### config.mk
export PLATFORM = asap7
export DESIGN_NAME = stochastic_nary_adder
export DESIGN_NICKNAME = d
export VERILOG_FILES = /design/src/rtl/stoch_pkg.sv /design/src/rtl/stoch_lfsr.sv /design/src/rtl/stochastic_nary_adder.sv
export SDC_FILE = /design/constraint.sdc
export NUM_CORES = 1
export LEC_CHECK = 0
export ABC_AREA = 1
export BUFFER_PORTS_ARGS = -buffer_cell BUFx2_ASAP7_75t_R
export CORE_MARGIN = 1.2
export CORE_UTILIZATION = 40
export CORNER = BC
export CTS_BUF_LIST = BUFx16f_ASAP7_75t_R
export DETAILED_ROUTE_END_ITERATION = 6
export PLACE_DENSITY = 0.63
export SKIP_CTS_REPAIR_TIMING = 1
export SLEW_MARGIN = 20
export SYNTH_ARGS = -nofsm -noshare
export SYNTH_HDL_FRONTEND = slang
export SYNTH_HIERARCHICAL = 1
export SYNTH_MINIMUM_KEEP_SIZE = 0
export SYNTH_SLANG_ARGS = --single-unit
### constraint.sdc
# times in ps, capacitances in fF
create_clock -name clk -period 510 [get_ports clk]
set_clock_uncertainty 5 [all_clocks]
set_input_delay 25.5 -clock clk [delete_from_list [all_inputs] [get_ports clk]]
set_output_delay 25.5 -clock clk [all_outputs]
set_load 2 [all_outputs]
### src/rtl/stoch_pkg.sv
// Shared types and constants for the stochastic adder and its number generators.
package stoch_pkg;

   typedef enum logic [1:0] {StIdle, StRun, StDone} state_e;

   localparam int unsigned SEL_RR   = 0;
   localparam int unsigned SEL_LFSR = 1;

   // Right-shift Galois feedback masks giving maximal-length sequences.
   // Unlisted widths fall back to the 16-bit mask, which is not maximal for them.
   function automatic logic [31:0] lfsr_mask(input int unsigned width);
      logic [31:0] m;
      case (width)
         4:       m = 32'h0000_000C;
         8:       m = 32'h0000_00B8;
         16:      m = 32'h0000_B400;
         24:      m = 32'h00E1_0000;
         32:      m = 32'h8020_0003;
         default: m = 32'h0000_B400;
      endcase
      return m;
   endfunction

endpackage

### src/rtl/stoch_lfsr.sv
// Galois LFSR with seed reload and step enable; shared by the stochastic number generators.
module stoch_lfsr
   import stoch_pkg::*;
#(
   parameter int unsigned      Width = 16,
   parameter logic [Width-1:0] Seed  = Width'(16'hACE1)
) (
   input  logic             clk_i,
   input  logic             rst_ni,
   input  logic             load_i,
   input  logic             en_i,
   output logic [Width-1:0] state_o
);

   localparam logic [Width-1:0] Mask = Width'(lfsr_mask(Width));

   logic [Width-1:0] lfsr_q, lfsr_d, step;

   always_comb begin
      step   = (lfsr_q >> 1) ^ (lfsr_q[0] ? Mask : '0);
      lfsr_d = lfsr_q;
      if (load_i) begin
         lfsr_d = Seed;
      end else if (en_i) begin
         lfsr_d = step;
      end
      // The all-zero state is a lock-up point; force recovery to the seed.
      if (lfsr_d == '0) begin
         lfsr_d = Seed;
      end
   end

   always_ff @(posedge clk_i or negedge rst_ni) begin
      if (!rst_ni) begin
         lfsr_q <= Seed;
      end else begin
         lfsr_q <= lfsr_d;
      end
   end

   assign state_o = lfsr_q;

endmodule

### src/rtl/stochastic_nary_adder.sv
// N-input scaled stochastic adder: forwards one input bit per accepted cycle, counts output ones.
// Optional: define STOCH_NARY_ADDER_SEL_OUT_EN to expose the registered channel index on sel_idx.
module stochastic_nary_adder
   import stoch_pkg::*;
#(
   parameter int unsigned       N_INPUTS  = 4,
   parameter int unsigned       SEL_MODE  = SEL_RR,
   parameter int unsigned       LEN_W     = 16,
   parameter int unsigned       LFSR_W    = 16,
   parameter logic [LFSR_W-1:0] LFSR_SEED = LFSR_W'(16'hACE1)
) (
   input  logic                        clk,
   input  logic                        rst,
   input  logic                        start,
   input  logic [LEN_W-1:0]            stream_len,
   input  logic                        in_valid,
   input  logic [N_INPUTS-1:0]         in_bits,
   output logic                        busy,
   output logic                        out_bit,
   output logic                        out_valid,
   output logic                        done,
`ifdef STOCH_NARY_ADDER_SEL_OUT_EN
   output logic [$clog2(N_INPUTS)-1:0] sel_idx,
`endif
   output logic [LEN_W-1:0]            ones_count
);

   localparam int unsigned SelW = $clog2(N_INPUTS);

   state_e           state_q, state_d;
   logic [LEN_W-1:0] remaining_q, remaining_d;
   logic [LEN_W-1:0] acc_q, acc_d;
   logic [LEN_W-1:0] ones_q, ones_d;
   logic             out_bit_q, out_bit_d;
   logic             out_valid_q, out_valid_d;

   logic [SelW-1:0]  cur_sel;
   logic             cur_bit;
   logic             accept;
   logic             start_ok;

   assign start_ok = (state_q == StIdle) && start;
   assign accept   = (state_q == StRun) && in_valid;
   assign cur_bit  = in_bits[cur_sel];

   if (SEL_MODE == SEL_LFSR) begin : g_lfsr
      logic [LFSR_W-1:0] lfsr_state;
      logic              unused_lfsr_hi;

      stoch_lfsr #(
         .Width (LFSR_W),
         .Seed  (LFSR_SEED)
      ) u_lfsr (
         .clk_i   (clk),
         .rst_ni  (rst),
         .load_i  (start_ok),
         .en_i    (accept),
         .state_o (lfsr_state)
      );

      assign cur_sel        = lfsr_state[SelW-1:0];
      assign unused_lfsr_hi = ^lfsr_state[LFSR_W-1:SelW];
   end else begin : g_rr
      localparam logic [SelW-1:0] SelLast = SelW'(N_INPUTS - 1);

      logic [SelW-1:0] sel_q, sel_d;

      always_comb begin
         sel_d = sel_q;
         if (start_ok) begin
            sel_d = '0;
         end else if (accept) begin
            sel_d = (sel_q == SelLast) ? '0 : sel_q + SelW'(1);
         end
      end

      always_ff @(posedge clk or negedge rst) begin
         if (!rst) begin
            sel_q <= '0;
         end else begin
            sel_q <= sel_d;
         end
      end

      assign cur_sel = sel_q;
   end

   always_comb begin
      state_d     = state_q;
      remaining_d = remaining_q;
      acc_d       = acc_q;
      ones_d      = ones_q;
      out_bit_d   = out_bit_q;
      out_valid_d = 1'b0;
      unique case (state_q)
         StIdle: begin
            if (start) begin
               remaining_d = stream_len;
               acc_d       = '0;
               if (stream_len == '0) begin
                  ones_d  = '0;
                  state_d = StDone;
               end else begin
                  state_d = StRun;
               end
            end
         end
         StRun: begin
            if (in_valid) begin
               out_bit_d   = cur_bit;
               out_valid_d = 1'b1;
               acc_d       = acc_q + LEN_W'(cur_bit);
               remaining_d = remaining_q - LEN_W'(1);
               // Publish the count on the same edge that enters DONE.
               if (remaining_q == LEN_W'(1)) begin
                  ones_d  = acc_d;
                  state_d = StDone;
               end
            end
         end
         StDone: begin
            state_d = StIdle;
         end
         default: begin
            state_d = StIdle;
         end
      endcase
   end

   always_ff @(posedge clk or negedge rst) begin
      if (!rst) begin
         state_q     <= StIdle;
         remaining_q <= '0;
         acc_q       <= '0;
         ones_q      <= '0;
         out_bit_q   <= 1'b0;
         out_valid_q <= 1'b0;
      end else begin
         state_q     <= state_d;
         remaining_q <= remaining_d;
         acc_q       <= acc_d;
         ones_q      <= ones_d;
         out_bit_q   <= out_bit_d;
         out_valid_q <= out_valid_d;
      end
   end

`ifdef STOCH_NARY_ADDER_SEL_OUT_EN
   logic [SelW-1:0] sel_idx_q, sel_idx_d;

   assign sel_idx_d = accept ? cur_sel : sel_idx_q;

   always_ff @(posedge clk or negedge rst) begin
      if (!rst) begin
         sel_idx_q <= '0;
      end else begin
         sel_idx_q <= sel_idx_d;
      end
   end

   assign sel_idx = sel_idx_q;
`endif

   assign busy       = (state_q == StRun);
   assign done       = (state_q == StDone);
   assign out_bit    = out_bit_q;
   assign out_valid  = out_valid_q;
   assign ones_count = ones_q;

endmodule

==> flow_metrics.env, run 1 <==
export IMPL_outcome="complete, no violations"
export IMPL_die_w_um=13.7
export IMPL_r2r_cells=8
export IMPL_worst_r2r_endpoint="remaining_q[9]"
export IMPL_seq_area_frac_synth_pct=40.3
export IMPL_vias=3463
export IMPL_rsz0062_at_grt="no"
export IMPL_design_area_um2=59.4
export IMPL_hp_start="stream_len[8]"
export IMPL_crit_path_end_kind="flop"
export IMPL_cp_slowest_cell="DFFASRHQNx1"
export IMPL_synth_cell_types=28
export IMPL_dpl_hpwl_um=717
export IMPL_dieHeight_um=13.7
export IMPL_required_ps=524
export IMPL_coreArea_um2=124
export IMPL_htree_levels=2
export IMPL_numPortBuffers=43
export IMPL_max_stage_delay_ps=68
export IMPL_ys_warn_count=32
export IMPL_nNetsFinal=502
export IMPL_drtIter0Drc=87
export IMPL_p_leak_nw=27.1
export IMPL_grtUsageTotal_pct=6.53
export IMPL_grt_pass1_wl_um=1570
export IMPL_area_delta_synth_final_pct=16.9
export IMPL_route_m4_wl_um=74
export IMPL_cts_root_buf="BUFx16f"
export IMPL_drive_gt1_share_pct=20.3
export IMPL_dpl_instance_area_um2=57.6
export IMPL_grt_max_degree=55
export IMPL_cts_sinks=54
export IMPL_antenna_cells=0
export IMPL_finalSetupViolations=0
export IMPL_first_pass_iters=3
export IMPL_routabilityCongestion=0.541
export IMPL_drtAntennaViolNets=0
export IMPL_placement_rows=41
export IMPL_final_period_utilization_pct=70.7
export IMPL_holdPathStages=3
export IMPL_dp_slack_ps=150
export IMPL_synthesis_area_um2=50.8
export IMPL_crit_path_start_kind="flop"
export IMPL_start_util_pct=41.1
export IMPL_setup_tns_ps=0
export IMPL_p_per_area_nw_per_um2=18200
export IMPL_worstSetupPathType="reg2reg"
export IMPL_hold_path_class="in2reg"
export IMPL_timing_fmax_mhz=2770
export IMPL_synth_seq_cells=54
export IMPL_rr_startpoint="state_q[1]"
export IMPL_cts_path_max_buffers=2
export IMPL_hold_worst_slack_ps=1.17
export IMPL_regToRegSetupSlack_ps=150
export IMPL_synthCells=387
export IMPL_syn_mean_instance_area_um2=0.131
export IMPL_path_common_cell="NOR2x2"
export IMPL_cts_buffers=5
export IMPL_setup_ws_ps=150
export IMPL_drt_m2_wl_um=383
export IMPL_insertion_delay_ps=34
export IMPL_cap_violations=0
export IMPL_grt_overflow=0
export IMPL_m3WireLength_um=451
export IMPL_routed_wl_um=939
export IMPL_worst_slew_pin_slew_ps=180
export IMPL_cts_tree="done"
export IMPL_multi_input_area_um2=26.1
export IMPL_drcViolationCount=0
export IMPL_seqCellArea_um2=20.5
export IMPL_crit_fanout=25
export IMPL_ir_drop_v=0.00646
export IMPL_viasPerCell=6.17
export IMPL_die_area_um2=187
export IMPL_layout_min_cycle_time_ps=360
export IMPL_slew_headroom_pct=43.9
export IMPL_path_cells="NAND2x2, NOR2x2, NOR2x2, INVx2, BUFx3, OAI21x1, INVx1, OAI22x1"
export IMPL_final_core_util_pct=48.0
export IMPL_whs_endpoint="remaining_q[8]"
export IMPL_wire_per_inst_um=1.67
export IMPL_drv_slew=0
export IMPL_hold_viol_final=0
export IMPL_fill_cells=666
export IMPL_grt_pass1_vias=3330
export IMPL_clk_pin_slew_ps=10
export IMPL_worst_ep_arrival_time_ps=374
export IMPL_pin_count=44
==> placed cells by master (no fill, tap or decap) <==
| cell type | count |
|---|---|
| INVx1 | 61 |
| NAND2x1 | 59 |
| DFFASRHQNx1 | 54 |
| TIEHIx1 | 54 |
| BUFx2 | 43 |
| AOI21x1 | 36 |
| OAI21x1 | 32 |
| NOR2x1 | 28 |
| AO21x1 | 24 |
| AND2x2 | 23 |
| NAND3x1 | 7 |
| OA21x2 | 7 |
| AND3x1 | 6 |
| NOR3x1 | 6 |
| INVx2 | 5 |
| OR4x1 | 5 |
| BUFx16f | 5 |
| AND4x1 | 3 |
| AOI22x1 | 3 |
| OAI22x1 | 3 |
| NAND2x2 | 2 |
| NOR2x2 | 2 |
| OA22x2 | 2 |
| OA211x2 | 2 |
| INVx3 | 2 |
| BUFx3 | 2 |
| OR2x2 | 1 |
| XOR2x2 | 1 |
| AO32x1 | 1 |
==> worst max path at each step <==
stage	startpoint	end	slack (ps)
floorplan	remaining_q[4]	ones_count[10]	298
global placement	state_q[1]	remaining_q[9]	158
detailed placement	state_q[1]	remaining_q[9]	150
CTS	state_q[1]	remaining_q[9]	151
global route	state_q[1]	remaining_q[9]	136
finish	state_q[1]	remaining_q[9]	150
==> worst max-delay path: cells and delay by family (launching register included) <==
kind	cells	cell delay, ps
flops	1	68
simple gates	3	131
compound gates	2	26
buf+inv	3	103
==> registers in the layout, indices dropped and copies added, names as in the netlist <==
signal	cells
acc_q	16
ones_count	16
remaining_q	16
cur_sel	2
state_q	2
out_bit	1
out_valid	1
==> metrics by stage <==
stage	power [mW]	std cells
after floorplan	0.866	440
after global placement	0.926	553
after detailed placement	0.933	553
after CTS	1.09	561
after global routing	1.13	561
final	1.08	561
==> cells by family after synthesis <==
group	Yosys count	synth area share, %
AO/OA/AOI/OAI	110	24.1
XOR/XNOR	1	0.316
other	1	0.0861
AND/OR/NAND/NOR	142	27.0
flip-flops	54	40.3
buffers and inverters	79	8.18
==> power breakdown <==
group          switching [mW]  total, mW  internal [mW]
Sequential             0.0763      0.347          0.271
Clock                  0.0629      0.155         0.0920
Combinational           0.357      0.578          0.222
==> synthesized netlist by cell type, drive strengths merged <==
| master | instances | area [µm²] |
|---|---|---|
| BUF | 14 | 1.25 |
| AO21 | 24 | 2.10 |
| AND4 | 3 | 0.306 |
| OAI21 | 32 | 3.73 |
| OAI22 | 3 | 0.437 |
| NAND3 | 7 | 1.12 |
| OA211 | 2 | 0.233 |
| AOI21 | 36 | 4.20 |
| OA22 | 2 | 0.292 |
| AOI22 | 3 | 0.437 |
| NAND2 | 61 | 5.45 |
| AND2 | 23 | 2.01 |
| AO32 | 1 | 0.117 |
| AND3 | 6 | 0.525 |
| NOR2 | 30 | 2.74 |
| OR2 | 1 | 0.0875 |
| DFFASRHQN | 54 | 20.5 |
| TIEHI | 1 | 0.0437 |
| OR4 | 5 | 0.510 |
| XOR2 | 1 | 0.160 |
| INV | 65 | 2.90 |
| NOR3 | 6 | 0.962 |
| OA21 | 7 | 0.714 |
==> metal layers <==
layer  track usage, %  vias up  part of all wire [%]
M2               15.7     1916                    41
M4               1.73       33                   7.9
M7                  0        -                     0
M6                  0        0                     0
M3               12.8      149                    48
M1                  -     1365                     -
M5               1.84        0                   3.1
==> area by class of cell <==
| cell class | count | area share [%] |
|---|---|---|
| Tap cell | 82 | 4.03 |
| Clock inverter | 3 | 0.344 |
| Tie cell | 54 | 3.98 |
| Timing Repair Buffer | 45 | 5.57 |
| Inverter | 65 | 4.89 |
| Multi-Input combinational cell | 253 | 44.0 |
| Clock buffer | 5 | 2.70 |
| Sequential cell | 54 | 34.5 |
Power figures use the tool's default switching activity.
==> run 2: changes to the inputs <==
- ABC_AREA: 1 -> 0
- PLACE_DENSITY: 0.63 -> 0.65
- clock period: 510 -> 299 ps (I/O delays scaled with it)
==> flow_metrics.env, run 2 <==
export IMPL_finalSetupViolations=0
export IMPL_synthCells=336
export IMPL_cts_sinks=54
export IMPL_grt_overflow=0
export IMPL_worst_ep_arrival_time_ps=275
export IMPL_synth_most_common_cell="DFFASRHQNx1"
export IMPL_synthTopCellsByArea="DFFASRHQNx1, AO21x1, AND2x2"
export IMPL_slew_headroom_pct=42.8
export IMPL_dpl_hpwl_um=703
export IMPL_cap_violations=0
export IMPL_pwr_share_seq_pct=43.9
export IMPL_htree_levels=2
export IMPL_synth_async_reset_ratio_pct=100
export IMPL_seqCellArea_um2=20.5
export IMPL_max_stage_delay_ps=61
export IMPL_p_switching_uw=326
export IMPL_first_pass_iters=3
export IMPL_crit_path_start_kind="flop"
export IMPL_coreArea_um2=114
export IMPL_yosys_most_used_dff="DFFASRHQNx1"
export IMPL_start_util_pct=41.7
export IMPL_dieHeight_um=13.3
export IMPL_cts_buffers=5
export IMPL_viasPerCell=7.09
export IMPL_drtIter0Drc=56
export IMPL_nNetsFinal=453
export IMPL_final_cell_mix="DFFASRHQNx1, TIEHIx1, BUFx2, AO21x1, INVx1"
export IMPL_die_area_um2=176
export IMPL_yosys_area_top_type="DFFASRHQNx1"
export IMPL_pin_count=44
export IMPL_design_area_um2=55.9
export IMPL_multi_input_area_um2=23.8
export IMPL_path_cells="INVx1, AOI211x1, OR3x1, OR3x1, OR3x1, OAI21x1"
export IMPL_rsz0062_at_grt="no"
export IMPL_dpl_instance_area_um2=53.6
export IMPL_vias=3604
export IMPL_routabilityCongestion=0.550
export IMPL_grt_pass1_vias=3307
export IMPL_synth_cell_types=35
export IMPL_worst_slew_pin_slew_ps=183
export IMPL_cts_path_max_buffers=2
export IMPL_ir_drop_v=0.00537
export IMPL_path_common_cell="OR3x1"
export IMPL_layout_min_cycle_time_ps=262
export IMPL_synth_seq_cells=54
export IMPL_cts_tree="done"
export IMPL_setup_tns_ps=0
export IMPL_final_period_utilization_pct=87.8
export IMPL_worstSetupPathType="reg2reg"
export IMPL_grt_pass1_wl_um=1600
export IMPL_numPortBuffers=43
export IMPL_intPower_uw=598
export IMPL_clk_pin_slew_ps=12
export IMPL_synth_common_cells="DFFASRHQNx1, AO21x1, INVx1"
export IMPL_placement_rows=39
export IMPL_route_m4_wl_um=77
export IMPL_die_w_um=13.3
export IMPL_p_leak_nw=29.1
export IMPL_setup_ws_ps=36.5
export IMPL_clkPwrFrac_pct=28.0
export IMPL_required_ps=312
export IMPL_outcome="complete, no violations"
export IMPL_power_uw=924
export IMPL_fill_cells=634
export IMPL_routed_wl_um=988
export IMPL_grt_max_degree=55
export IMPL_cp_slowest_cell="DFFASRHQNx1"
export IMPL_drt_m2_wl_um=380
export IMPL_wire_per_inst_um=1.94
export IMPL_drtAntennaViolNets=0
export IMPL_hold_viol_final=0
export IMPL_syn_mean_instance_area_um2=0.141
export IMPL_synthesis_area_um2=47.4
export IMPL_dp_slack_ps=42.2
export IMPL_cts_root_buf="BUFx16f"
export IMPL_grtUsageTotal_pct=6.71
export IMPL_hold_path_class="in2reg"
export IMPL_area_delta_synth_final_pct=18.0
export IMPL_switching_share_pct=35.3
export IMPL_timing_fmax_mhz=3810
export IMPL_antenna_cells=0
export IMPL_combPwrFrac_pct=28.0
export IMPL_top_layer_used="M5"
export IMPL_insertion_delay_ps=34
export IMPL_ys_warn_count=32
export IMPL_drv_slew=0
export IMPL_seq_area_frac_synth_pct=43.2
export IMPL_drive_gt1_share_pct=28.1
export IMPL_crit_path_end_kind="flop"
export IMPL_p_per_area_nw_per_um2=16500
export IMPL_crit_fanout=11
export IMPL_drcViolationCount=0
export IMPL_synth_top_area_share_pct=43.2
export IMPL_m3WireLength_um=508
-- run 2: cell count changes after synthesis, sizes merged, moves of 8 or more --
| cell | change |
|---|---|
| OA21 | +9 |
| NOR2 | -22 |
| AOI21 | -21 |
| NAND2 | -43 |
| AND3 | +10 |
| OR5 | +9 |
| OAI22 | +8 |
| OR3 | +14 |
| OAI21 | -18 |
| AO21 | +24 |
| INV | -36 |
-- run 2: cell type report --
type	count	area share, %
clock inverters	3	0.287
repair buffers	54	7.14
multi-input cells	231	42.5
tie cells	54	4.22
well taps	78	4.07
clock buffers	5	2.87
flip-flops and latches	54	36.6
inverters	29	2.29
-- run 2: through the flow --
step / std cells / hold WS, ps / util (%)
floorplan: 389 / -6.95 / -
global placement: 493 / 26.2 / 47.2
detailed placement: 493 / 26.6 / 47.2
CTS: 501 / -9.18 / 48.7
global route: 508 / 2.25 / 49.2
finish: 508 / 1.78 / 49.2
-- run 2: cells by family after synthesis --
group,after synthesis,synth area share [%]
compound gates,119,27.2
simple gates,106,20.9
flops,54,43.2
buf+inv,50,6.58
xor+xnor,6,2.09
other cells,1,0.0923
-- run 2: path summary, 6_finish.rpt --
path                                 startpoint               to  slack [ps]  cells past startpoint
worst max-delay path                 cur_sel[0]         acc_q[8]          37                      6
worst min-delay path             stream_len[10]  remaining_q[10]           2                      3
worst max register to register       cur_sel[0]         acc_q[8]          37                      6
worst min register to register  remaining_q[11]  remaining_q[11]          34                      1
max in group asynchronous                   rst  remaining_q[11]         241                      1
min in group asynchronous                   rst    ones_count[4]          13                      1
-- run 2: power groups by stage --
stage,combinational (mW),sequential (mW),clock (mW)
after floorplan,0.249,0.386,0
final,0.259,0.406,0.259
after global placement,0.253,0.408,0
after CTS,0.256,0.405,0.262
after detailed placement,0.255,0.409,0
after global routing,0.272,0.411,0.268
-- run 2: layer usage --
| metal | GRT usage, % | vias up |
|---|---|---|
| M6 | 0 | 0 |
| M4 | 2.00 | 25 |
| M7 | 0 | - |
| M1 | - | 1323 |
| M3 | 13.9 | 178 |
| M2 | 15.3 | 2078 |
| M5 | 1.46 | 0 |
-- run 2: critical path: cells and delay by family, from the launching register on --
kind,cells,cell delay [ps]
simple gates,3,106
flops,1,61
buf+inv,1,17
compound gates,2,54
